### src/rtl/adc_capture_ctrl_pkg.sv
// Shared definitions for the ADC capture controller: counter width default,
// FSM state encodings and trigger-mode codes.
package adc_capture_ctrl_pkg;

    localparam int unsigned CNT_W_DEFAULT = 32;

    localparam logic [1:0] TRIG_RISING  = 2'b00;
    localparam logic [1:0] TRIG_FALLING = 2'b01;
    localparam logic [1:0] TRIG_HIGH    = 2'b10;
    localparam logic [1:0] TRIG_LOW     = 2'b11;

    localparam logic [2:0] ST_IDLE    = 3'd0;
    localparam logic [2:0] ST_ARMED   = 3'd1;
    localparam logic [2:0] ST_DELAY   = 3'd2;
    localparam logic [2:0] ST_CAPTURE = 3'd3;
    localparam logic [2:0] ST_DONE    = 3'd4;

    function automatic logic mode_inverts(input logic [1:0] mode);
        return (mode == TRIG_FALLING) || (mode == TRIG_LOW);
    endfunction

endpackage

### src/rtl/adc_capture_ctrl_if.sv
// Capture handshake between the controller (master) and the sample FIFO (slave).
interface adc_capture_ctrl_if;

    logic adc_capture_go_o;
    logic adc_trig_status_o;
    logic adc_capture_stop_i;

    modport master (
        output adc_capture_go_o,
        output adc_trig_status_o,
        input  adc_capture_stop_i
    );

    modport slave (
        input  adc_capture_go_o,
        input  adc_trig_status_o,
        output adc_capture_stop_i
    );

endinterface

### src/rtl/adc_capture_ctrl_trig_qualify.sv
// Trigger synchroniser, edge detector and mode qualifier; the qualified pulse
// and level are registered, one cycle behind the sync register.
module trig_qualify
    import adc_capture_ctrl_pkg::*;
(
    input  logic       clk,
    input  logic       rst,
    input  logic       trig_i,
    input  logic [1:0] mode_i,
    output logic       pulse_o,
    output logic       level_o
);

    logic sync_q, sync_d;
    logic prev_q, prev_d;
    logic pulse_q, pulse_d;
    logic level_q, level_d;

    always_comb begin
        sync_d  = trig_i;
        prev_d  = sync_q;
        level_d = sync_q ^ mode_inverts(mode_i);
        case (mode_i)
            TRIG_RISING:  pulse_d = sync_q & ~prev_q;
            TRIG_FALLING: pulse_d = ~sync_q & prev_q;
            TRIG_HIGH:    pulse_d = sync_q;
            default:      pulse_d = ~sync_q;
        endcase
    end

    always_ff @(posedge clk) begin
        if (rst) begin
            sync_q  <= 1'b0;
            prev_q  <= 1'b0;
            pulse_q <= 1'b0;
            level_q <= 1'b0;
        end else begin
            sync_q  <= sync_d;
            prev_q  <= prev_d;
            pulse_q <= pulse_d;
            level_q <= level_d;
        end
    end

    assign pulse_o = pulse_q;
    assign level_o = level_q;

endmodule

### src/rtl/adc_capture_ctrl.sv
// Capture sequencer: IDLE -> ARMED -> (DELAY) -> CAPTURE -> DONE -> IDLE.
// Define TRIG_TIMEOUT_EN to build the forced-trigger timeout in ARMED.
module adc_capture_ctrl
    import adc_capture_ctrl_pkg::*;
#(
    parameter int unsigned CNT_W = CNT_W_DEFAULT
) (
    input  logic               adc_sampleclk,
    input  logic               reset_i,
    input  logic               arm_i,
    input  logic               abort_i,
    input  logic               trigger_i,
    input  logic [1:0]         trig_mode_i,
    input  logic [CNT_W-1:0]   trig_delay_i,
    input  logic [CNT_W-1:0]   max_samples_i,
    input  logic [CNT_W-1:0]   trig_timeout_i,
    adc_capture_ctrl_if.master fifo,
    output logic               armed_o,
    output logic               done_o,
    output logic               timeout_o,
    output logic [CNT_W-1:0]   samples_o
);

    localparam logic [CNT_W-1:0] CNT_ONE = CNT_W'(1);

    logic [2:0]       state_q, state_d;
    logic             arm_prev_q, arm_prev_d;
    logic             go_q, go_d;
    logic             done_q, done_d;
    logic             timeout_q, timeout_d;
    logic [CNT_W-1:0] samples_q, samples_d;
    logic [CNT_W-1:0] delay_cnt_q, delay_cnt_d;
    logic [CNT_W-1:0] delay_q, delay_d;
    logic [CNT_W-1:0] max_q, max_d;
    logic [1:0]       mode_q, mode_d;
    logic             trig_pulse, trig_level, force_trig;

    // Fed with the next mode so the first ARMED cycle is already qualified
    // with the newly latched mode rather than the previous capture's.
    trig_qualify u_trig_qualify (
        .clk     (adc_sampleclk),
        .rst     (reset_i),
        .trig_i  (trigger_i),
        .mode_i  (mode_d),
        .pulse_o (trig_pulse),
        .level_o (trig_level)
    );

`ifdef TRIG_TIMEOUT_EN
    logic [CNT_W-1:0] tmo_cnt_q, tmo_cnt_d;

    always_comb begin
        tmo_cnt_d = '0;
        if (state_q == ST_ARMED) tmo_cnt_d = tmo_cnt_q + CNT_ONE;
    end

    always_ff @(posedge adc_sampleclk) begin
        if (reset_i) tmo_cnt_q <= '0;
        else         tmo_cnt_q <= tmo_cnt_d;
    end

    assign force_trig = (trig_timeout_i != '0) && (tmo_cnt_q + CNT_ONE == trig_timeout_i);
`else
    logic unused_trig_timeout;
    assign unused_trig_timeout = ^trig_timeout_i;
    assign force_trig = 1'b0;
`endif

    always_comb begin
        state_d     = state_q;
        arm_prev_d  = arm_i;
        done_d      = done_q;
        timeout_d   = timeout_q;
        samples_d   = samples_q;
        delay_cnt_d = delay_cnt_q;
        delay_d     = delay_q;
        max_d       = max_q;
        mode_d      = mode_q;

        if (go_q && (samples_q != '1)) samples_d = samples_q + CNT_ONE;

        if (abort_i) begin
            state_d = ST_IDLE;
        end else begin
            case (state_q)
                ST_IDLE: if (arm_i && !arm_prev_q) begin
                    state_d   = ST_ARMED;
                    done_d    = 1'b0;
                    timeout_d = 1'b0;
                    samples_d = '0;
                    delay_d   = trig_delay_i;
                    max_d     = max_samples_i;
                    mode_d    = trig_mode_i;
                end
                ST_ARMED: if (trig_pulse || force_trig) begin
                    timeout_d   = !trig_pulse;
                    delay_cnt_d = '0;
                    if (max_q == '0)        state_d = ST_DONE;
                    else if (delay_q == '0) state_d = ST_CAPTURE;
                    else                    state_d = ST_DELAY;
                end
                ST_DELAY: begin
                    if (delay_cnt_q + CNT_ONE == delay_q) state_d = ST_CAPTURE;
                    else delay_cnt_d = delay_cnt_q + CNT_ONE;
                end
                ST_CAPTURE: begin
                    if (fifo.adc_capture_stop_i || (samples_q + CNT_ONE == max_q))
                        state_d = ST_DONE;
                end
                default: state_d = ST_IDLE;
            endcase
        end

        go_d = (state_d == ST_CAPTURE);
        if (state_d == ST_DONE) done_d = 1'b1;
    end

    always_ff @(posedge adc_sampleclk) begin
        if (reset_i) begin
            state_q     <= ST_IDLE;
            arm_prev_q  <= 1'b0;
            go_q        <= 1'b0;
            done_q      <= 1'b0;
            timeout_q   <= 1'b0;
            samples_q   <= '0;
            delay_cnt_q <= '0;
            delay_q     <= '0;
            max_q       <= '0;
            mode_q      <= '0;
        end else begin
            state_q     <= state_d;
            arm_prev_q  <= arm_prev_d;
            go_q        <= go_d;
            done_q      <= done_d;
            timeout_q   <= timeout_d;
            samples_q   <= samples_d;
            delay_cnt_q <= delay_cnt_d;
            delay_q     <= delay_d;
            max_q       <= max_d;
            mode_q      <= mode_d;
        end
    end

    assign fifo.adc_capture_go_o  = go_q;
    assign fifo.adc_trig_status_o = trig_level;
    assign armed_o                = (state_q == ST_ARMED);
    assign done_o                 = done_q;
    assign timeout_o              = timeout_q;
    assign samples_o              = samples_q;

endmodule
### src/flat_wrapper.sv
// flat-port wrapper written by rule: the top's interface ports become plain ports
module adc_capture_ctrl_flat import adc_capture_ctrl_pkg::*;
#(
    parameter int unsigned CNT_W = CNT_W_DEFAULT
)
  (adc_sampleclk, reset_i, arm_i, abort_i, trigger_i, trig_mode_i, trig_delay_i, max_samples_i, trig_timeout_i, armed_o, done_o, timeout_o, samples_o, fifo_adc_capture_go_o, fifo_adc_trig_status_o, fifo_adc_capture_stop_i);
  adc_capture_ctrl_if fifo_i ();
  input  logic adc_sampleclk;
  input  logic reset_i;
  input  logic arm_i;
  input  logic abort_i;
  input  logic trigger_i;
  input  logic [1:0] trig_mode_i;
  input  logic [CNT_W-1:0] trig_delay_i;
  input  logic [CNT_W-1:0] max_samples_i;
  input  logic [CNT_W-1:0] trig_timeout_i;
  output logic armed_o;
  output logic done_o;
  output logic timeout_o;
  output logic [CNT_W-1:0] samples_o;
  output wire logic [$bits(fifo_i.adc_capture_go_o)-1:0] fifo_adc_capture_go_o;
  output wire logic [$bits(fifo_i.adc_trig_status_o)-1:0] fifo_adc_trig_status_o;
  input wire logic [$bits(fifo_i.adc_capture_stop_i)-1:0] fifo_adc_capture_stop_i;
  assign fifo_adc_capture_go_o = fifo_i.adc_capture_go_o;
  assign fifo_adc_trig_status_o = fifo_i.adc_trig_status_o;
  assign fifo_i.adc_capture_stop_i = fifo_adc_capture_stop_i;
  adc_capture_ctrl #(.CNT_W(CNT_W)) u_core (.adc_sampleclk(adc_sampleclk), .reset_i(reset_i), .arm_i(arm_i), .abort_i(abort_i), .trigger_i(trigger_i), .trig_mode_i(trig_mode_i), .trig_delay_i(trig_delay_i), .max_samples_i(max_samples_i), .trig_timeout_i(trig_timeout_i), .fifo(fifo_i), .armed_o(armed_o), .done_o(done_o), .timeout_o(timeout_o), .samples_o(samples_o));
endmodule
### config.mk
export PLATFORM = ihp-sg13g2
export DESIGN_NAME = adc_capture_ctrl_flat
export DESIGN_NICKNAME = d
export VERILOG_FILES = /design/src/rtl/adc_capture_ctrl_pkg.sv /design/src/rtl/adc_capture_ctrl_if.sv /design/src/rtl/adc_capture_ctrl_trig_qualify.sv /design/src/rtl/adc_capture_ctrl.sv /design/src/flat_wrapper.sv
export SDC_FILE = /design/constraint.sdc
export NUM_CORES = 1
export LEC_CHECK = 0
export ABC_CLOCK_PERIOD_IN_PS = 5200
export BUFFER_PORTS_ARGS = -buffer_cell sg13g2_buf_1
export CORE_MARGIN = 20
export CORE_UTILIZATION = 46
export CTS_CLUSTER_DIAMETER = 60
export DETAILED_ROUTE_END_ITERATION = 16
export GPL_ROUTABILITY_DRIVEN = 0
export HOLD_SLACK_MARGIN = 0.1
export PLACE_DENSITY = 0.75
export SETUP_SLACK_MARGIN = 0.3
export SLEW_MARGIN = 20
export SYNTH_ARGS = -nofsm -noshare
export SYNTH_HDL_FRONTEND = slang
export SYNTH_HIERARCHICAL = 1
export SYNTH_SLANG_ARGS = --single-unit
### constraint.sdc
create_clock -name adc_sampleclk -period 5.2 [get_ports adc_sampleclk]
set_input_delay 0.26 -clock adc_sampleclk [delete_from_list [all_inputs] [get_ports adc_sampleclk]]
set_output_delay 0.26 -clock adc_sampleclk [all_outputs]
set_load 0.01 [all_outputs]
==> results.toml, run 1 <==
[logic_synthesis]
synth_top_area_cell = "dfrbpq_1"
yosys-top-cells-area = "dfrbpq_1, nand2_1, a21oi_1"
ys_types = 35
synth_flop_cell = "dfrbpq_1"
synth_cells = 1181
synth_top_area_frac = 0.406
synth-xor-area-share = 0.0700
synth_area_um2 = 17000
synthMuxAreaShare = 0.0128
netlist_top_cells_count = "nand2_1, dfrbpq_1, a21oi_1"
synth_comb_area_leader = "simple AND/OR/NAND/NOR gates"
synth_simple_gate_area_frac = 0.312
ys_seq_elements = 141
synth_seq_area_share = 0.406
yosysMostFrequentCell = "nand2_1"
synth_warnings = 5
synth_compound_area_frac = 0.121
synth.avg_cell_area_um2 = 14.4

[critical_path]
critPathCaptureType = "register"
r2r_setup_slack_ns = 2.32
critPathMaxFanout = 8
start_kind = "register"
crit_required_ns = 5.45
crit_start = "u_core/delay_cnt_q[1]$_SDFFE_PP0P_"
cp.arrival_ns = 3.13
critical_path_class = "register to register"
r2r_start = "u_core/delay_cnt_q[1]$_SDFFE_PP0P_"

[grt]
grt_max_degree = 17
grt_usage = 0.0897
grt_pass1_vias = 8834
grt_pass1_wl_mm = 57.7
antenna_found_initial = 0
grt_overflow = 0

[sta]
tightest_slew_ns = 0.478
drv_fanout = 1
fin_ws_ns = 2.32
period_minus_slack_ns = 2.88
fmax_ghz = 0.347
slew-limit-headroom = 0.809
tns_ns = 0
setup_viol = 0
finalMaxSlewViolations = 0
fin_worst_skew_ns = 0.00698
rsz0062_at_grt = "no"
hold_viol = 0
min_period_over_period = 0.554

[power]
powerDensity_nw_per_um2 = 145
vdd_ir_drop_max_uv = 6310
total_leakage_power_nw = 1070

[cts]
root_buffer = "buf_8"
clk_latency_ns = 0.37
path_clk_slew_ns = 0.03
cts_tree = "done"
htreeDepth = 5
cts_setup_buffers = 0
clock_sinks = 141
numCtsBuffers = 49
cts_buffer_depth = 3

[finish]
utilization = 0.575
synthToLayoutAreaGrowth_pct = 22.6
final_nets = 1606
fill_cells = 1976
finalInstanceArea_um2 = 20900
diodes = 0
drive_above_1_share = 0.0397

[placement]
dpl_worst_slack_ns = 2.38
post-dp-hpwl_mm = 27.6
placed_area_um2 = 18200
io_buffer_count = 108

[routing]
drc = 0
drtIter0Drc = 650
dr.pass1.iters = 5
drtAntennaViolNets = 0
via_count = 9038
vias_per_cell = 5.97
wirelength_mm = 36.7
avgRoutedWirePerCell_um = 24.2

[hold_path]
min_from = "max_samples_i[4]"
hp-class = "input pin to register"

[run_status]
status = "complete, but fails checks"
failed_checks = "fanout limit"

[die]
initial_utilization = 0.469
nWellTaps = 0
fp.dieArea_um2 = 54000
num_rows = 50
die_h_um = 232
io_pins = 141
coreArea_um2 = 36300
fp.dieW_um = 232

[job]
maxCapViolCount = 0
==> metal layers <==
| metal | vias to the layer above | wire [um] | global-route usage |
|---|---|---|---|
| Metal1 | 4669 | - | - |
| Metal2 | 4073 | 19900 | 0.238 |
| Metal3 | 289 | 15100 | 0.130 |
| Metal4 | 7 | 1660 | 0.00234 |
| Metal5 | - | 71 | 0 |
==> through the flow <==
| step | hold WS, ns | cells | total power (W) |
|---|---|---|---|
| 6_report | 0.135 | 1513 | 0.00301 |
| 5_1_grt | 0.103 | 1513 | 0.00310 |
| 4_1_cts | 0.101 | 1512 | 0.00302 |
| 3_5_place_dp | 0.282 | 1387 | 0.00167 |
| 3_3_place_gp | 0.280 | 1387 | 0.00166 |
| 2_1_floorplan | 0.279 | 1320 | 0.00162 |
==> timing repair <==
action                     in CTS  in global routing
hold endpoints to repair       63                  1
gates resized for setup         0                  0
hold buffers                   63                  1
setup endpoints to repair       0                  0
==> registers in the layout, summed over array words and instances (netlist names) <==
name	cells
u_core/delay_cnt_q	32
u_core/delay_q	32
u_core/max_q	32
u_core/samples_o	32
u_core/state_q	3
u_core/mode_q	2
u_core/arm_prev_q	1
u_core/done_o	1
u_core/fifo.adc_capture_go_o	1
u_core/timeout_o	1
u_core/u_trig_qualify/level_o	1
u_core/u_trig_qualify/prev_d	1
u_core/u_trig_qualify/prev_q	1
u_core/u_trig_qualify/pulse_o	1
==> report_power, final <==
group	switching (W)	internal, W
clock network	0.000404	0.000919
registers	0.0000175	0.00150
logic	0.0000895	0.0000827
total	0.000511	0.00250
==> critical path: stages (launching register included) <==
cell	delay (ns)
dfrbpq_1	0.25
nand4_1	0.45
nor3_2	0.39
buf_1	0.24
nand3_1	0.15
mux2_1	0.15
nand3b_1	0.14
and4_1	0.17
a21oi_2	0.15
buf_1	0.21
buf_1	0.23
a21oi_1	0.11
a21o_1	0.12
==> cells in the final DEF, fill, tap and decap left out, types with 16 or more instances in the layout <==
cell type / instances
nor2b_1: 20
nor3_1: 26
nor2_1: 76
nand4_1: 43
buf_8: 33
dfrbpq_1: 141
xor2_1: 41
buf_1: 188
a221oi_1: 18
dlygate4sd3_1: 64
nand2_1: 194
o21ai_1: 43
buf_16: 16
xnor2_1: 41
nand3_1: 48
and2_1: 20
tiehi: 141
nor4_1: 46
a21oi_1: 102
a21o_1: 34
inv_1: 43
nand2b_1: 48
or2_1: 18
==> cell type report <==
class	instances	area (um^2)	area share
multi-input cells	887	8780	0.421
flip-flops and latches	141	6910	0.331
repair buffers	252	2410	0.116
clock buffers	49	1500	0.0721
tie cells	141	1020	0.0491
inverters	30	163	0.00783
clock inverters	13	70.8	0.00339
==> cell families (layout without fill, tap and decap cells) <==
| family | after synthesis | after routing |
|---|---|---|
| AND/OR/NAND/NOR | 592 | 592 |
| AO/OA/AOI/OAI | 201 | 201 |
| buffers and inverters | 151 | 344 |
| XOR/XNOR | 82 | 82 |
| other | 2 | 141 |
| flip-flops | 141 | 141 |
| multiplexers | 12 | 12 |
==> final timing paths <==
check,to,cells after the start
min,u_core/max_q[4]$_SDFFE_PP0P_,3
min reg2reg,u_core/timeout_o$_SDFFE_PP0P_,2
max reg2reg,u_core/delay_cnt_q[19]$_SDFFE_PP0P_,12
max,u_core/delay_cnt_q[19]$_SDFFE_PP0P_,12
Note: power is estimated with default switching activity, not from simulation.
==> run 2, diff against run 1 <==
--- a/config.mk
+++ b/config.mk
@@ -5,7 +5,8 @@
 export SDC_FILE = /design/constraint.sdc
 export NUM_CORES = 1
 export LEC_CHECK = 0
-export ABC_CLOCK_PERIOD_IN_PS = 5200
+export ABC_AREA = 1
+export ABC_CLOCK_PERIOD_IN_PS = 2300
 export BUFFER_PORTS_ARGS = -buffer_cell sg13g2_buf_1
 export CORE_MARGIN = 20
 export CORE_UTILIZATION = 46
@@ -13,7 +14,7 @@
 export DETAILED_ROUTE_END_ITERATION = 16
 export GPL_ROUTABILITY_DRIVEN = 0
 export HOLD_SLACK_MARGIN = 0.1
-export PLACE_DENSITY = 0.75
+export PLACE_DENSITY = 0.78
 export SETUP_SLACK_MARGIN = 0.3
 export SLEW_MARGIN = 20
 export SYNTH_ARGS = -nofsm -noshare
==> constraint.sdc (replaced) <==
create_clock -name adc_sampleclk -period 2.3 [get_ports adc_sampleclk]
set_input_delay 0.115 -clock adc_sampleclk [delete_from_list [all_inputs] [get_ports adc_sampleclk]]
set_output_delay 0.115 -clock adc_sampleclk [all_outputs]
set_load 0.01 [all_outputs]
==> results.toml, run 2 <==
[run_status]
status = "complete, but fails checks"
failed_checks = "fanout limit, setup timing"

[sta]
fin_worst_skew_ns = 0.00725
period_minus_slack_ns = 3.29
setup_viol = 69
rsz0062_at_grt = "yes"
finalMaxSlewViolations = 0
tightest_slew_ns = 0.326
hold_viol = 0
drv_fanout = 1
fmax_ghz = 0.304
min_period_over_period = 1.43
fin_ws_ns = -0.987
slew-limit-headroom = 0.870
tns_ns = -42.65

[die]
coreArea_um2 = 32600
fp.dieArea_um2 = 50000
num_rows = 47
io_pins = 141
initial_utilization = 0.476
die_h_um = 224
nWellTaps = 0
fp.dieW_um = 224

[critical_path]
cp_top_family = "simple AND/OR/NAND/NOR gates"
critPathMaxFanout = 8
crit_path_top_delay_cell = "nand4_1"
critical_path_class = "register to register"
cp_slowest_stage_delay_ns = 0.21
path_buf_inv = 8
reg2reg_depth = 28
critPathCaptureType = "register"
cp.arrival_ns = 3.54
cp_num_cells = 28
start_kind = "register"
crit_required_ns = 2.56

[finish]
diodes = 0
drive_above_1_share = 0.128
instances_no_fill = 1741
fill_cells = 1452
layout_commonest_cell = "buf_1"
final_nets = 1834
final_cell_mix = "buf_1, nand2_1, inv_1, tiehi, dfrbpq_1"
synthToLayoutAreaGrowth_pct = 44.4

[routing]
drc = 0
wl_metal3_mm = 15.1
avgRoutedWirePerCell_um = 22.1
wirelength_mm = 38.5
drt-metal2-wl_mm = 20.6
drtAntennaViolNets = 0
vias_per_cell = 5.51
drtIter0Drc = 610
via_count = 9598
dr.pass1.iters = 4
wl_metal4_mm = 2.75

[logic_synthesis]
synthMuxAreaShare = 0
ys_types = 25
netlist_top_cells_count = "nand2_1, inv_1, dfrbpq_1"
synth_flop_cell = "dfrbpq_1"
synth_comb_area_leader = "simple AND/OR/NAND/NOR gates"
synth_simple_gate_area_frac = 0.287
synth.avg_cell_area_um2 = 13.7
synth_seq_area_share = 0.446
synth_area_um2 = 15500
synth_top_area_frac = 0.446
yosys-top-cells-area = "dfrbpq_1, nand2_1, nand3_1"
yosysMostFrequentCell = "nand2_1"
synth_warnings = 5
ys_seq_elements = 141
synth_compound_area_frac = 0.118
synth-xor-area-share = 0.0599
synth_top_area_cell = "dfrbpq_1"
synth_cells = 1130

[power]
powerDensity_nw_per_um2 = 315
total_leakage_power_nw = 820
vdd_ir_drop_max_uv = 10600

[cts]
root_buffer = "buf_8"
path_clk_slew_ns = 0.03
htreeDepth = 5
cts_buffer_depth = 3
cts_tree = "done"
clk_latency_ns = 0.37
numCtsBuffers = 49
clock_sinks = 141

[placement]
place_inst = 1551
io_buffer_count = 108
post-dp-hpwl_mm = 26.3

[hold_path]
hp-class = "input pin to register"
hold_depth = 7

[grt]
grt_pass1_wl_mm = 59.1
grt_overflow = 0
antenna_found_initial = 0
grt_pass1_vias = 9145
grt_max_degree = 17
grt_usage = 0.0993

[job]
maxCapViolCount = 0
[run 2: layer usage]
layer   vias up  share of wire  track usage
Metal1     4836              -            -
Metal4        7          0.072      0.00723
Metal3      440           0.39        0.143
Metal5        -        0.00070            0
Metal2     4315           0.53        0.261
[run 2: final timing paths]
kind	from	endpoint	slack (ns)
worst max-delay path	u_core/delay_cnt_q[0]$_SDFFE_PP0P_	u_core/delay_cnt_q[1]$_SDFFE_PP0P_	-0.99
worst min-delay path	fifo_adc_capture_stop_i	u_core/state_q[2]$_SDFF_PP0_	0.16
worst max register to register	u_core/delay_cnt_q[0]$_SDFFE_PP0P_	u_core/delay_cnt_q[1]$_SDFFE_PP0P_	-0.99
worst min register to register	u_core/u_trig_qualify/prev_d$_SDFF_PP0_	u_core/u_trig_qualify/prev_q$_SDFF_PP0_	0.30
[run 2: report_power, final]
| group | switching (W) | internal [W] |
|---|---|---|
| combinational | 0.000306 | 0.000257 |
| clock | 0.000929 | 0.00208 |
| sequential | 0.0000425 | 0.00345 |
[run 2: tightest hold or removal path, stage by stage]
cell,delay [ns]
buf_1,0.09
inv_1,0.07
nand2_2,0.06
nand2_2,0.03
nand2_2,0.04
nand3_1,0.05
inv_1,0.03
[run 2: area by class of cell]
type / count / area [um^2] / share of cell area
clock inverters: 13 / 70.8 / 0.00316
multi-input cells: 778 / 7470 / 0.334
inverters: 155 / 858 / 0.0383
clock buffers: 49 / 1500 / 0.0672
repair buffers: 464 / 4550 / 0.203
tie cells: 141 / 1020 / 0.0457
flip-flops and latches: 141 / 6910 / 0.309
[run 2: stage by stage]
stage	hold slack (ns)	total power (W)	utilization	setup slack (ns)	instance area, um^2
after floorplan	0.168	0.00380	-	-0.516	16600
after global placement	0.266	0.00393	0.571	-0.536	18600
final	0.159	0.00706	0.687	-0.987	22400
after global routing	0.158	0.00726	0.687	-1.17	22400
after CTS	0.100	0.00703	0.678	-0.528	22100
after detailed placement	0.270	0.00395	0.571	-0.624	18600
[run 2: timing repair]
action,4_1_cts,5_1_grt
setup buffers,40,18
gates resized for setup,55,34
hold endpoints to repair,75,0
pin swaps,19,21
hold buffers,70,0
setup endpoints to repair,69,69
[run 2: cell families after synthesis]
kind of cell	after synthesis
buf+inv	209
compound gates	201
simple gates	513
flops	141
xor+xnor	64
other cells	2
==> run 3, diff against run 2 <==
--- a/config.mk
+++ b/config.mk
@@ -19,5 +19,4 @@
 export SLEW_MARGIN = 20
 export SYNTH_ARGS = -nofsm -noshare
 export SYNTH_HDL_FRONTEND = slang
-export SYNTH_HIERARCHICAL = 1
 export SYNTH_SLANG_ARGS = --single-unit
==> results.toml, run 3 <==
[power]
switching_share = 0.174
power_frac_seq = 0.502
p_comb_frac = 0.063
powerDensity_nw_per_um2 = 312
internal_power_w = 0.00569
clock_power_share = 0.435
total_leakage_power_nw = 738
p_sw_w = 0.00120
vdd_ir_drop_max_uv = 7150

[sta]
hold_viol = 0
fin_ws_ns = -0.698
slew-limit-headroom = 0.805
fin_worst_skew_ns = 0.0115
period_minus_slack_ns = 3.00
min_period_over_period = 1.30
fmax_ghz = 0.334
rsz0062_at_grt = "yes"
finalMaxSlewViolations = 0
setup_viol = 69
tightest_slew_ns = 0.488
drv_fanout = 1
hold_slack_ns = 0.276

[job]
maxCapViolCount = 0

[routing]
dr.pass1.iters = 4
drc = 0
avgRoutedWirePerCell_um = 22.2
drtAntennaViolNets = 0
via_count = 9180
wirelength_mm = 37.5
vias_per_cell = 5.44
drtIter0Drc = 465

[critical_path]
crit_path_top_delay_cell = "dfrbpq_1"
critPathMaxFanout = 6
cp_slowest_stage_delay_ns = 0.18
crit_required_ns = 2.55
path_buf_inv = 4
start_kind = "register"
cp_top_family = "simple AND/OR/NAND/NOR gates"
cp.arrival_ns = 3.25
cpMostUsedCell = "nor3_2"
critPathCaptureType = "register"
critical_path_class = "register to register"

[run_status]
failed_checks = "fanout limit, setup timing"
status = "complete, but fails checks"

[logic_synthesis]
synth_seq_area_share = 0.462
ys_seq_elements = 141
yosysMostFrequentCell = "nand2_1"
synth_top_area_cell = "dfrbpq_1"
synth.avg_cell_area_um2 = 14.3
synth_top_area_frac = 0.462
ys_types = 29
synth_cells = 1045
synth_warnings = 1
synth_area_um2 = 14900
synth_flop_cell = "dfrbpq_1"
netlist_top_cells_count = "nand2_1, inv_1, dfrbpq_1"
yosys-top-cells-area = "dfrbpq_1, a21oi_1, nand2_1"

[die]
fp.dieW_um = 220
coreArea_um2 = 31300
die_h_um = 220
num_rows = 46
fp.dieArea_um2 = 48500
nWellTaps = 0
initial_utilization = 0.478
io_pins = 141

[cts]
cts_buffer_depth = 3
cts_tree = "done"
path_clk_slew_ns = 0.03
root_buffer = "buf_8"
htreeDepth = 5
clk_latency_ns = 0.37
numCtsBuffers = 49
clock_sinks = 141

[finish]
utilization = 0.706
instances_no_fill = 1688
synthToLayoutAreaGrowth_pct = 47.7
final_nets = 1781
diodes = 0
drive_above_1_share = 0.113
layout_commonest_cell = "buf_1"
final_cell_mix = "buf_1, inv_1, tiehi, dfrbpq_1, nand2_1"

[grt]
grt_max_degree = 17
grt_usage = 0.0989
grt_pass1_vias = 8866
grt_pass1_wl_mm = 56.6
antenna_found_initial = 0
grt_overflow = 0

[placement]
post-dp-hpwl_mm = 25.6
dpl_worst_slack_ns = -0.737
place_inst = 1492
io_buffer_count = 108

[hold_path]
hp-class = "input pin to register"
==> run 3: changes by cell type in the layout (fill, tap and decap cells not counted), moves of 9 or more <==
cell	previous run	this run
buf_8	42	51
nor2b_2	15	1
a21o_1	0	9
nor2b_1	25	8
o21ai_1	96	87
nand2_1	169	136
inv_1	164	151
nand4_1	19	56
buf_1	354	390
nand2_2	72	35
nand3_1	111	68
a21oi_2	2	24
nor2_2	19	9
nor3_2	17	27
==> run 3: worst paths after layout <==
path	to	startpoint	slack, ns	cells after the start
hold reg to reg	u_core.u_trig_qualify.prev_q$_SDFF_PP0_	u_core.u_trig_qualify.prev_d$_SDFF_PP0_	0.29	1
setup / recovery	u_core.delay_cnt_q[4]$_SDFFE_PP0P_	u_core.delay_cnt_q[2]$_SDFFE_PP0P_	-0.70	26
hold / removal	u_core.u_trig_qualify.prev_d$_SDFF_PP0_	trigger_i	0.28	3
setup reg to reg	u_core.delay_cnt_q[4]$_SDFFE_PP0P_	u_core.delay_cnt_q[2]$_SDFFE_PP0P_	-0.70	26
==> run 3: worst reg2reg max path: cells and delay by family (launching register included) <==
kind	cells	stage delay, ns
buffers and inverters	4	0.38
AO/OA/AOI/OAI	1	0.05
flip-flops	1	0.18
AND/OR/NAND/NOR	21	2.27
==> run 3: kinds of logic after synthesis <==
kind of cell / count (synthesis) / share of synthesized area
simple gates: 403 / 0.237
compound gates: 228 / 0.141
buf+inv: 199 / 0.0887
flops: 141 / 0.462
xor+xnor: 73 / 0.0709
other cells: 1 / 0.000486
==> run 3: stage by stage <==
step | TNS (ns) | power (W) | area [um^2]
floorplan | -41.02 | 0.00369 | 16200
detailed placement | -38.21 | 0.00381 | 18300
finish | -40.55 | 0.00690 | 22100
global route | -58.01 | 0.00709 | 22100
CTS | -34.90 | 0.00689 | 21600
global placement | -34.30 | 0.00380 | 18300
==> run 3: routing by layer <==
layer   part of all wire  GRT usage  wire length [um]
Metal2              0.54      0.263             20200
Metal3              0.39      0.141             14800
Metal4             0.068    0.00539              2550
Metal5           0.00048          0                18
==> run 3: what timing repair did <==
item                                    in CTS  in global routing
endpoints found under the setup margin      73                 93
endpoints found under the hold margin       76                  0
setup buffers                               37                 26
hold buffers                                71                  0
pin swaps                                   16                 22
resized for setup                           50                 47
cloned                                       0                  0
==> run 3: area by class of cell <==
class	instances	area, um^2
fillers	1438	9220
multi-input cells	704	7070
flip-flops and latches	141	6910
repair buffers	496	4700
clock buffers	49	1500
tie cells	141	1020
inverters	144	798
clock inverters	13	70.8
==> run 3: power by group through the flow <==
stage                     sequential [W]  combinational [W]  clock [W]
final                            0.00346           0.000437    0.00300
after global routing             0.00346           0.000483    0.00314
after CTS                        0.00346           0.000415    0.00302
after detailed placement         0.00348           0.000330          0
after global placement           0.00348           0.000319          0
after floorplan                  0.00347           0.000219          0
